===== src/rtl/alu_arbiter_ctrl_if.sv =====
// Requester/response bundle for alu_arbiter_ctrl.
// The slave modport is the controller side; master is the requester/consumer side.
interface alu_arbiter_ctrl_if #(
  parameter int unsigned CNT_W = 8
);
  logic             req0_valid;
  logic             req0_ready;
  logic             req0_op;
  logic [2:0]       req0_a;
  logic [2:0]       req0_b;
  logic             req1_valid;
  logic             req1_ready;
  logic             req1_op;
  logic [2:0]       req1_a;
  logic [2:0]       req1_b;
  logic             rsp_valid;
  logic             rsp_ready;
  logic             rsp_id;
  logic [5:0]       rsp_data;
  logic             busy;
  logic [CNT_W-1:0] op_count;

  modport slave (
    input  req0_valid, req0_op, req0_a, req0_b,
    input  req1_valid, req1_op, req1_a, req1_b,
    input  rsp_ready,
    output req0_ready, req1_ready,
    output rsp_valid, rsp_id, rsp_data, busy, op_count
  );

  modport master (
    output req0_valid, req0_op, req0_a, req0_b,
    output req1_valid, req1_op, req1_a, req1_b,
    output rsp_ready,
    input  req0_ready, req1_ready,
    input  rsp_valid, rsp_id, rsp_data, busy, op_count
  );
endinterface


===== src/rtl/alu_arbiter_ctrl.sv =====
// Two-requester round-robin front end for a tiny ALU: 1-cycle add,
// 3-cycle shift-add multiply, held response and saturating completion count.
module alu_arbiter_ctrl #(
  parameter int unsigned CNT_W = 8
) (
  input  logic               clk,
  input  logic               rst,
  alu_arbiter_ctrl_if.slave  bus
);

  typedef enum logic [1:0] {S_IDLE, S_EXEC, S_RESP} state_t;

  state_t           r_state,     w_state_n;
  logic             r_ptr,       w_ptr_n;
  logic             r_op,        w_op_n;
  logic [2:0]       r_a,         w_a_n;
  logic [2:0]       r_b,         w_b_n;
  logic             r_id,        w_id_n;
  logic [5:0]       r_acc,       w_acc_n;
  logic [1:0]       r_step,      w_step_n;
  logic             r_rsp_valid, w_rsp_valid_n;
  logic             r_rsp_id,    w_rsp_id_n;
  logic [5:0]       r_rsp_data,  w_rsp_data_n;
  logic             r_busy,      w_busy_n;
  logic [CNT_W-1:0] r_op_count,  w_op_count_n;

  logic       w_idle;
  logic       w_gnt0;
  logic       w_gnt1;
  logic [5:0] w_term;

  // Grant is combinational in IDLE; the pointer only breaks ties.
  assign w_idle = (r_state == S_IDLE) && !rst;
  assign w_gnt0 = bus.req0_valid && (!bus.req1_valid || !r_ptr);
  assign w_gnt1 = bus.req1_valid && (!bus.req0_valid ||  r_ptr);

  assign bus.req0_ready = w_idle && w_gnt0;
  assign bus.req1_ready = w_idle && w_gnt1;
  assign bus.rsp_valid  = r_rsp_valid;
  assign bus.rsp_id     = r_rsp_id;
  assign bus.rsp_data   = r_rsp_data;
  assign bus.busy       = r_busy;
  assign bus.op_count   = r_op_count;

  // Partial product for the operand-b bit selected by the step counter.
  assign w_term = r_b[r_step] ? (6'(r_a) << r_step) : 6'd0;

  always_comb begin
    w_state_n     = r_state;
    w_ptr_n       = r_ptr;
    w_op_n        = r_op;
    w_a_n         = r_a;
    w_b_n         = r_b;
    w_id_n        = r_id;
    w_acc_n       = r_acc;
    w_step_n      = r_step;
    w_rsp_valid_n = r_rsp_valid;
    w_rsp_id_n    = r_rsp_id;
    w_rsp_data_n  = r_rsp_data;
    w_busy_n      = r_busy;
    w_op_count_n  = r_op_count;

    unique case (r_state)
      S_IDLE: begin
        if (bus.req0_ready || bus.req1_ready) begin
          w_op_n    = bus.req1_ready ? bus.req1_op : bus.req0_op;
          w_a_n     = bus.req1_ready ? bus.req1_a  : bus.req0_a;
          w_b_n     = bus.req1_ready ? bus.req1_b  : bus.req0_b;
          w_id_n    = bus.req1_ready;
          w_ptr_n   = !bus.req1_ready;
          w_acc_n   = 6'd0;
          w_step_n  = 2'd0;
          w_busy_n  = 1'b1;
          w_state_n = S_EXEC;
        end
      end
      S_EXEC: begin
        if (r_op) begin
          w_rsp_data_n  = 6'(r_a) + 6'(r_b);
          w_rsp_id_n    = r_id;
          w_rsp_valid_n = 1'b1;
          w_state_n     = S_RESP;
        end else begin
          w_acc_n  = r_acc + w_term;
          w_step_n = r_step + 2'd1;
          if (r_step == 2'd2) begin
            w_rsp_data_n  = r_acc + w_term;
            w_rsp_id_n    = r_id;
            w_rsp_valid_n = 1'b1;
            w_state_n     = S_RESP;
          end
        end
      end
      S_RESP: begin
        if (bus.rsp_ready) begin
          w_rsp_valid_n = 1'b0;
          w_rsp_id_n    = 1'b0;
          w_rsp_data_n  = 6'd0;
          w_busy_n      = 1'b0;
          w_state_n     = S_IDLE;
          if (r_op_count != {CNT_W{1'b1}}) begin
            w_op_count_n = r_op_count + CNT_W'(1);
          end
        end
      end
      default: begin
        w_state_n = S_IDLE;
      end
    endcase
  end

  always_ff @(posedge clk or posedge rst) begin
    if (rst) begin
      r_state     <= S_IDLE;
      r_ptr       <= 1'b0;
      r_op        <= 1'b0;
      r_a         <= 3'd0;
      r_b         <= 3'd0;
      r_id        <= 1'b0;
      r_acc       <= 6'd0;
      r_step      <= 2'd0;
      r_rsp_valid <= 1'b0;
      r_rsp_id    <= 1'b0;
      r_rsp_data  <= 6'd0;
      r_busy      <= 1'b0;
      r_op_count  <= '0;
    end else begin
      r_state     <= w_state_n;
      r_ptr       <= w_ptr_n;
      r_op        <= w_op_n;
      r_a         <= w_a_n;
      r_b         <= w_b_n;
      r_id        <= w_id_n;
      r_acc       <= w_acc_n;
      r_step      <= w_step_n;
      r_rsp_valid <= w_rsp_valid_n;
      r_rsp_id    <= w_rsp_id_n;
      r_rsp_data  <= w_rsp_data_n;
      r_busy      <= w_busy_n;
      r_op_count  <= w_op_count_n;
    end
  end

endmodule

===== src/flat_wrapper.sv =====
// flat-port wrapper written by rule: the top's interface ports become plain ports
module alu_arbiter_ctrl_flat 
#(
  parameter int unsigned CNT_W = 8
)
  (clk, rst, bus_req0_valid, bus_req0_op, bus_req0_a, bus_req0_b, bus_req1_valid, bus_req1_op, bus_req1_a, bus_req1_b, bus_rsp_ready, bus_req0_ready, bus_req1_ready, bus_rsp_valid, bus_rsp_id, bus_rsp_data, bus_busy, bus_op_count);
  alu_arbiter_ctrl_if #(.CNT_W(CNT_W)) bus_i ();
  input  logic clk;
  input  logic rst;
  input wire logic [$bits(bus_i.req0_valid)-1:0] bus_req0_valid;
  input wire logic [$bits(bus_i.req0_op)-1:0] bus_req0_op;
  input wire logic [$bits(bus_i.req0_a)-1:0] bus_req0_a;
  input wire logic [$bits(bus_i.req0_b)-1:0] bus_req0_b;
  input wire logic [$bits(bus_i.req1_valid)-1:0] bus_req1_valid;
  input wire logic [$bits(bus_i.req1_op)-1:0] bus_req1_op;
  input wire logic [$bits(bus_i.req1_a)-1:0] bus_req1_a;
  input wire logic [$bits(bus_i.req1_b)-1:0] bus_req1_b;
  input wire logic [$bits(bus_i.rsp_ready)-1:0] bus_rsp_ready;
  output wire logic [$bits(bus_i.req0_ready)-1:0] bus_req0_ready;
  output wire logic [$bits(bus_i.req1_ready)-1:0] bus_req1_ready;
  output wire logic [$bits(bus_i.rsp_valid)-1:0] bus_rsp_valid;
  output wire logic [$bits(bus_i.rsp_id)-1:0] bus_rsp_id;
  output wire logic [$bits(bus_i.rsp_data)-1:0] bus_rsp_data;
  output wire logic [$bits(bus_i.busy)-1:0] bus_busy;
  output wire logic [$bits(bus_i.op_count)-1:0] bus_op_count;
  assign bus_i.req0_valid = bus_req0_valid;
  assign bus_i.req0_op = bus_req0_op;
  assign bus_i.req0_a = bus_req0_a;
  assign bus_i.req0_b = bus_req0_b;
  assign bus_i.req1_valid = bus_req1_valid;
  assign bus_i.req1_op = bus_req1_op;
  assign bus_i.req1_a = bus_req1_a;
  assign bus_i.req1_b = bus_req1_b;
  assign bus_i.rsp_ready = bus_rsp_ready;
  assign bus_req0_ready = bus_i.req0_ready;
  assign bus_req1_ready = bus_i.req1_ready;
  assign bus_rsp_valid = bus_i.rsp_valid;
  assign bus_rsp_id = bus_i.rsp_id;
  assign bus_rsp_data = bus_i.rsp_data;
  assign bus_busy = bus_i.busy;
  assign bus_op_count = bus_i.op_count;
  alu_arbiter_ctrl #(.CNT_W(CNT_W)) u_core (.clk(clk), .rst(rst), .bus(bus_i));
endmodule

===== config.mk =====
export PLATFORM = ihp-sg13g2
export DESIGN_NAME = alu_arbiter_ctrl_flat
export DESIGN_NICKNAME = d
export VERILOG_FILES = /design/src/rtl/alu_arbiter_ctrl_if.sv /design/src/rtl/alu_arbiter_ctrl.sv /design/src/flat_wrapper.sv
export SDC_FILE = /design/constraint.sdc
export NUM_CORES = 1
export LEC_CHECK = 0
export ABC_AREA = 0
export BUFFER_PORTS_ARGS = -buffer_cell sg13g2_buf_2
export CAP_MARGIN = 5
export CORE_MARGIN = 35
export CORE_UTILIZATION = 48
export CTS_CLUSTER_DIAMETER = 150
export DETAILED_ROUTE_END_ITERATION = 16
export PLACE_DENSITY = 0.71
export SYNTH_ARGS = -nofsm -noshare
export SYNTH_HDL_FRONTEND = slang
export SYNTH_SLANG_ARGS = --single-unit

===== constraint.sdc =====
create_clock -name clk -period 1.5 [get_ports clk]
set_input_delay 0 -clock clk [delete_from_list [all_inputs] [get_ports clk]]
set_output_delay 0 -clock clk [all_outputs]
set_load 0.02 [all_outputs]

==> results by group, run 1 <==
Clock network
  • CTS tree: done
  • Root buf cell: buf_4
  • Clk buf depth: 2
  • Post-CTS setup buffer count: 0
  • Num CTS Buffers: 9
  • Clk sinks: 36
  • Reg clk slew, reported paths: 40 ps
  • Skew-Pair Late Insertion Delay: 220 ps
  • Htree depth: 3

Layout
  • Final Cell Area: 4540 um^2
  • Antenna fix cells: 0
  • Area delta synth->final: 21.3%
  • Fraction of layout cells with a size suffix above 1: 0.172
  • Fin cells: 320
  • FILL cells: 391
  • Final net count: 337

GRT
  • Largest net degree at the start of global routing: 9
  • Vias in the first global route: 1847
  • Grt ovf: 0
  • GRT Overall Usage: 0.0408
  • Global-route wire length before repair: 11300 um
  • Initial antenna violation count: 0

Pwr
  • Maximum VDD drop: 9.83 mV
  • Leakage: 0.199 uW
  • Power per cell area: 827 nW/um^2
  • Total power: 3750 uW

Synth
  • Seq/Total Area, Yosys: 0.471
  • Post-synthesis compound-gate area fraction: 0.144
  • Mapped Area: 3740 um^2
  • Synth Net Count: 260
  • Main combinational cell family by area after synthesis: simple AND/OR/NAND/NOR gates
  • Post-Syn Instances: 241
  • Simple-Gate Fraction of Synth Area: 0.263
  • Seq cells post-synth: 36
  • Fraction of synthesized area in multiplexers: 0.00970
  • Syn avg cell area: 15.5 um^2
  • Ys flop type: dfrbpq_1
  • Synth warn: 1
  • Post-synthesis xor/xnor area fraction: 0.0698
  • Library cells used by synthesis: 29

Floorplanning
  • Full die area: 25100 um^2
  • I/O pins: 38
  • Initial Utilization: 0.512
  • Area of the core: 7300 um^2
  • Tap Count: 0
  • Chip Width: 158 um
  • Rows: 22
  • Die H: 158 um

Timing
  • Post-layout min period: 1360 ps
  • Setup TNS: 0 ps
  • Setup violations, final: 0
  • Post-Route Skew: 6.43 ps
  • Worst-Margin Slew: 495 ps
  • Max-fanout violation count: 0
  • Pins Over Slew Limit: 0
  • Final hold violations: 0
  • RSZ-0062 raised after global routing: no
  • Period utilization: 0.909
  • Fmax: 733 MHz
  • Max-slew headroom: 0.803

Critical path
  • Critical path startpoint category: flip-flop
  • Crit path max fanout: 8
  • Worst Path Required: 1590 ps
  • Crit Path Class: reg -> reg
  • Worst EP arrival: 1460 ps
  • Critical Path End Type: flip-flop

Flow run
  • MaxCap Viol Count: 0

Place
  • I/O Buffers: 37
  • DP Wirelength: 5910 um
  • Placed cells: 293
  • Final estimated routing congestion in global placement: 0.538
  • DP Area: 4150 um^2

Route
  • Via count: 1900
  • Post-route DRC: 0
  • WL/cell: 23.2 um
  • Iter 0 DRT Violations: 90
  • Vias per cell: 5.94
  • Total Routed Length: 7410 um
  • ANT nets after route: 0
  • Drt first pass iters: 4

Run status
  • Status: completed

Min path
  • Worst hold path type: in -> reg
==> registers in the layout, summed over array words and instances (netlist names), 2 cells and up <==
| name | cells |
|---|---|
| u_core.bus.op_count | 8 |
| u_core.bus.rsp_data | 6 |
| u_core.r_acc | 6 |
| u_core.r_a | 3 |
| u_core.r_b | 3 |
| u_core.r_state | 2 |
| u_core.r_step | 2 |
==> cell type report <==
type	count	area (um^2)	share of cell area
inverters	12	65.3	0.0144
flip-flops and latches	36	1770	0.389
clock buffers	9	131	0.0288
multi-input cells	186	1830	0.403
repair buffers	73	726	0.160
clock inverters	4	21.8	0.00480
==> power breakdown <==
part / total [uW] / switching [uW] / internal, uW
sequential: 2060 / 252 / 1810
clock: 441 / 214 / 227
combinational: 1250 / 690 / 562
total: 3750 / 1160 / 2600
==> cell families after synthesis <==
logic type      Yosys count
compound gates           54
simple gates            112
buf+inv                  19
mux                       2
flops                    36
xor+xnor                 18
==> worst paths after layout <==
path / start / endpoint / slack, ps / cells after the start
worst max register to register: u_core.r_step[0]$_DFFE_PP0P_ / u_core.bus.rsp_data[5]$_DFFE_PP0P_ / 140 / 7
worst min-delay path: bus_req0_b[2] / u_core.r_b[2]$_DFFE_PP0P_ / 70 / 3
max in group asynchronous: rst / u_core.bus.rsp_id$_DFFE_PP0P_ / 960 / 4
worst min register to register: u_core.bus.rsp_valid$_DFFE_PP0P_ / u_core.bus.rsp_valid$_DFFE_PP0P_ / 290 / 2
min in group asynchronous: rst / u_core.r_state[1]$_DFFE_PP0P_ / 80 / 2
worst max-delay path: u_core.r_step[0]$_DFFE_PP0P_ / u_core.bus.rsp_data[5]$_DFFE_PP0P_ / 140 / 7
==> cells in the mapped netlist (2+ instances only) <==
library cell / count / area share
nand2_1: 39 / 0.076
dfrbpq_1: 36 / 0.47
o21ai_1: 23 / 0.056
nand3_1: 17 / 0.041
xnor2_1: 14 / 0.054
a22oi_1: 13 / 0.038
inv_1: 12 / 0.017
nor2_1: 12 / 0.023
a21oi_1: 11 / 0.027
nor3_1: 11 / 0.027
nand2b_1: 8 / 0.019
a21o_1: 6 / 0.020
buf_1: 6 / 0.012
nand4_1: 4 / 0.012
xor2_1: 4 / 0.016
and2_1: 3 / 0.0073
and3_1: 3 / 0.010
nand3b_1: 3 / 0.010
mux2_1: 2 / 0.0097
nor2b_1: 2 / 0.0049
nor2b_2: 2 / 0.0068
nor4_1: 2 / 0.0058
or3_1: 2 / 0.0068
==> cells in the final DEF, fill, tap and decap left out <==
master         netlist  layout
nand2_1             39      39
buf_2                0      38
dfrbpq_1            36      35
o21ai_1             23      23
buf_1                6      21
nand3_1             17      17
inv_1               12      16
xnor2_1             14      14
dlygate4sd3_1        0      14
a22oi_1             13      13
nor2_1              12      12
a21oi_1             11      11
nor3_1              11      10
buf_4                0       9
nand2b_1             8       8
a21o_1               6       6
xor2_1               4       4
nand4_1              4       4
nand3b_1             3       3
and2_1               3       3
nor2b_2              2       2
nor2b_1              2       2
and3_1               3       2
or3_1                2       2
nor4_1               2       2
mux2_1               2       2
nor3_2               0       1
and3_2               0       1
or4_2                1       1
nand2_2              1       1
a221oi_1             1       1
or3_2                1       1
or2_1                1       1
dfrbpq_2             0       1
==> worst max-delay path, stage by stage, from the launching register on <==
cell	delay, ps
dfrbpq_1	230
buf_1	110
or4_2	270
nand4_1	90
nand4_1	160
a22oi_1	180
or3_1	140
nand3_1	70
==> per-layer routing <==
layer	routed length, um	global-route usage
Metal4	292	0
Metal2	3620	0.0951
Metal3	3500	0.0706
Metal5	0	0
==> per-stage QoR <==
stage,util,hold WS (ps),setup slack [ps]
after floorplan,-,81.0,163
after global placement,0.568,151,150
after detailed placement,0.568,154,113
after CTS,0.620,53.8,49.4
after global routing,0.621,44.7,6.04
final,0.621,66.6,136
==> what timing repair did <==
| item | 4_1_cts | 5_1_grt |
|---|---|---|
| endpoints found under the hold margin | 8 | 0 |
| setup endpoints to repair | 0 | 11 |
| hold buffers | 14 | 0 |
| gates resized for setup | 0 | 3 |
(Power assumes the default switching activity.)
==> inputs of run 2 (changes only) <==
Settings changed: CTS_CLUSTER_SIZE from default to 4, HOLD_SLACK_MARGIN from default to 0.1.
==> run 2 against run 1 <==
Sequential cell count did not move. Register-to-register slack about the same. Clock skew barely moved. Non-clock buffer count up 3. Clock power about the same. Final cell count up 0.94%. Final area rose by 1.1%. Sequential power is essentially flat. Global-route usage about the same. Largest cell class unchanged. Highest routed layer unchanged.
==> results by group, run 2 (synthesis gave the netlist of run 1 again) <==
Floorplanning
  • Chip Width: 158 um (unchanged)
  • Rows: 22 (unchanged)
  • Initial Utilization: 0.512 (unchanged)
  • Area of the core: 7300 um^2 (unchanged)
  • Tap Count: 0 (unchanged)
  • Full die area: 25100 um^2 (unchanged)
  • I/O pins: 38 (unchanged)
  • Die H: 158 um (unchanged)

Timing
  • Max-fanout violation count: 0 (unchanged)
  • Pins Over Slew Limit: 0 (unchanged)
  • Setup TNS: 0 ps (unchanged)
  • Post-layout min period: 1370 ps (+1.96 ps)
  • Max-slew headroom: 0.811 (+0.00863)
  • Period utilization: 0.911 (+0.00131)
  • Worst-Margin Slew: 473 ps (-21.6 ps)
  • Post-Route Skew: 6.41 ps (-0.0235 ps)
  • RSZ-0062 raised after global routing: no
  • Fmax: 732 MHz (-0.14%)
  • Setup violations, final: 0 (unchanged)
  • Final hold violations: 0 (unchanged)

Route
  • ANT nets after route: 0 (unchanged)
  • Iter 0 DRT Violations: 68 (-24%)
  • WL/cell: 23.2 um (about the same)
  • Via count: 1893 (-0.37%)
  • Vias per cell: 5.86 (-1.3%)
  • Total Routed Length: 7480 um (+0.96%)
  • Post-route DRC: 0 (unchanged)
  • Routed wl Metal4: 247 um (-15%)
  • Drt first pass iters: 4 (unchanged)
  • Wl on Metal2: 3730 um (+3.2%)
  • DR WL Metal3: 3500 um (unchanged)

Place
  • DP Wirelength: 5910 um (unchanged)
  • I/O Buffers: 37 (unchanged)
  • Final estimated routing congestion in global placement: 0.538 (unchanged)

Pwr
  • Maximum VDD drop: 14.7 mV (+49%)
  • Total power: 3760 uW (+0.26%)
  • Power per cell area: 820 nW/um^2 (-0.81%)
  • Leakage: 0.198 uW (-0.59%)

Layout
  • Commonest non-fill, non-tap cell in the layout: nand2_1
  • Number of flip-flops in the largest register: 8 (unchanged)
  • Final net count: 340 (+0.89%)
  • Antenna fix cells: 0 (unchanged)
  • Area delta synth->final: 22.6%
  • Most frequent cells in the layout: nand2_1, buf_2, dfrbpq_1
  • Fraction of layout cells with a size suffix above 1: 0.170 (-0.00160)
  • FILL cells: 386 (-1.3%)

Clock network
  • Num CTS Buffers: 9 (unchanged)
  • Clk sinks: 36 (unchanged)
  • Reg clk slew, reported paths: 40 ps (about the same)
  • CTS tree: done
  • Clk buf depth: 2 (unchanged)
  • Skew-Pair Late Insertion Delay: 220 ps (about the same)
  • Htree depth: 3 (unchanged)
  • Root buf cell: buf_4

GRT
  • Busiest grt layer: Metal2
  • Global-route wire length before repair: 11400 um (+0.64%)
  • GRT Overall Usage: 0.0410 (+0.000160)
  • Initial antenna violation count: 0 (unchanged)
  • Metal4 usage: 0 (unchanged)
  • Vias in the first global route: 1843 (-0.22%)
  • GR Util Metal3: 0.0705 (-0.000143)
  • Largest net degree at the start of global routing: 9 (unchanged)
  • Grt ovf: 0 (unchanged)
  • GR Layer Usage Metal2: 0.0960 (+0.000902)

Critical path
  • Critical path startpoint category: flip-flop
  • Crit Path Class: reg -> reg
  • Worst EP arrival: 1470 ps (about the same)
  • Worst Path Required: 1600 ps (about the same)
  • R2r worst-path depth: 6 (-1)
  • Critical Path End Type: flip-flop
  • Crit path max fanout: 7 (-1)
  • FF-to-FF Start: u_core.r_state[1]$_DFFE_PP0P_
  • FF-to-FF End: u_core.r_op$_DFFE_PP0P_
  • Reg2Reg Setup Slack: 130 ps (about the same)

Min path
  • Worst hold path type: in -> reg
  • Min-delay src: bus_req1_valid
  • WHS Endpoint: u_core.r_ptr$_DFFE_PP0P_
  • Depth of the worst hold-timing path: 4 (+1)

Run status
  • Status: completed

Flow run
  • MaxCap Viol Count: 0 (unchanged)
[run 2: changes by cell type in the layout (fill, tap and decap cells not counted)]
cell / change
dlygate4sd3_1: +3
[run 2: what timing repair did]
item | in CTS | in global routing
endpoints found under the hold margin | 12 | 2
resized for setup | 0 | 3
setup buffers | 0 | 0
hold buffers | 16 | 1
endpoints found under the setup margin | 0 | 11
[run 2: worst max-delay path: stages (launching register included)]
cell           delay [ps]
dfrbpq_1              220
nor3_2                140
and3_2                220
buf_1                 150
a22oi_1                90
dlygate4sd3_1         400
nand2_1                30
[run 2: per-stage QoR]
| stage | instance area (um^2) | setup slack (ps) | hold slack (ps) | util | instances |
|---|---|---|---|---|---|
| floorplan | 3740 | 163 | 81.0 | - | 241 |
| global placement | 4150 | 150 | 151 | 0.568 | 293 |
| detailed placement | 4150 | 113 | 154 | 0.568 | 293 |
| CTS | 4560 | 49.4 | 105 | 0.625 | 322 |
| global route | 4590 | 6.04 | 157 | 0.628 | 323 |
| finish | 4590 | 134 | 155 | 0.628 | 323 |
[run 2: worst max path at each step]
stage / from / end / slack [ps] / depth (start not counted)
6_report: u_core.r_state[1]$_DFFE_PP0P_ / u_core.r_op$_DFFE_PP0P_ / 130 / 6
5_1_grt: u_core.r_step[1]$_DFFE_PP0P_ / u_core.bus.rsp_data[5]$_DFFE_PP0P_ / 6 / 8
4_1_cts: u_core.r_state[1]$_DFFE_PP0P_ / u_core.r_a[1]$_DFFE_PP0P_ / 50 / 6
3_5_place_dp: u_core.r_step[1]$_DFFE_PP0P_ / u_core.r_acc[5]$_DFFE_PP0P_ / 110 / 8
3_3_place_gp: u_core.r_step[1]$_DFFE_PP0P_ / u_core.r_acc[5]$_DFFE_PP0P_ / 150 / 8
2_1_floorplan: u_core.r_step[1]$_DFFE_PP0P_ / u_core.bus.rsp_data[5]$_DFFE_PP0P_ / 160 / 7
[run 2: per-layer routing]
layer   vias to the layer above  share of wire
Metal1                     1028              -
Metal2                      825           0.50
Metal3                       40           0.47
Metal4                        0          0.033
Metal5                        -              0
[run 2: cell type report]
class	instances	area [um^2]	area share
Sequential cell	36	1770	0.385
Multi-Input combinational cell	186	1830	0.399
Clock inverter	4	21.8	0.00474
Clock buffer	9	131	0.0285
Timing Repair Buffer	76	775	0.169
Inverter	12	65.3	0.0142
[run 2: power by group]
group	internal [uW]	switching, uW
clock network	227	214
logic	566	691
registers	1810	256
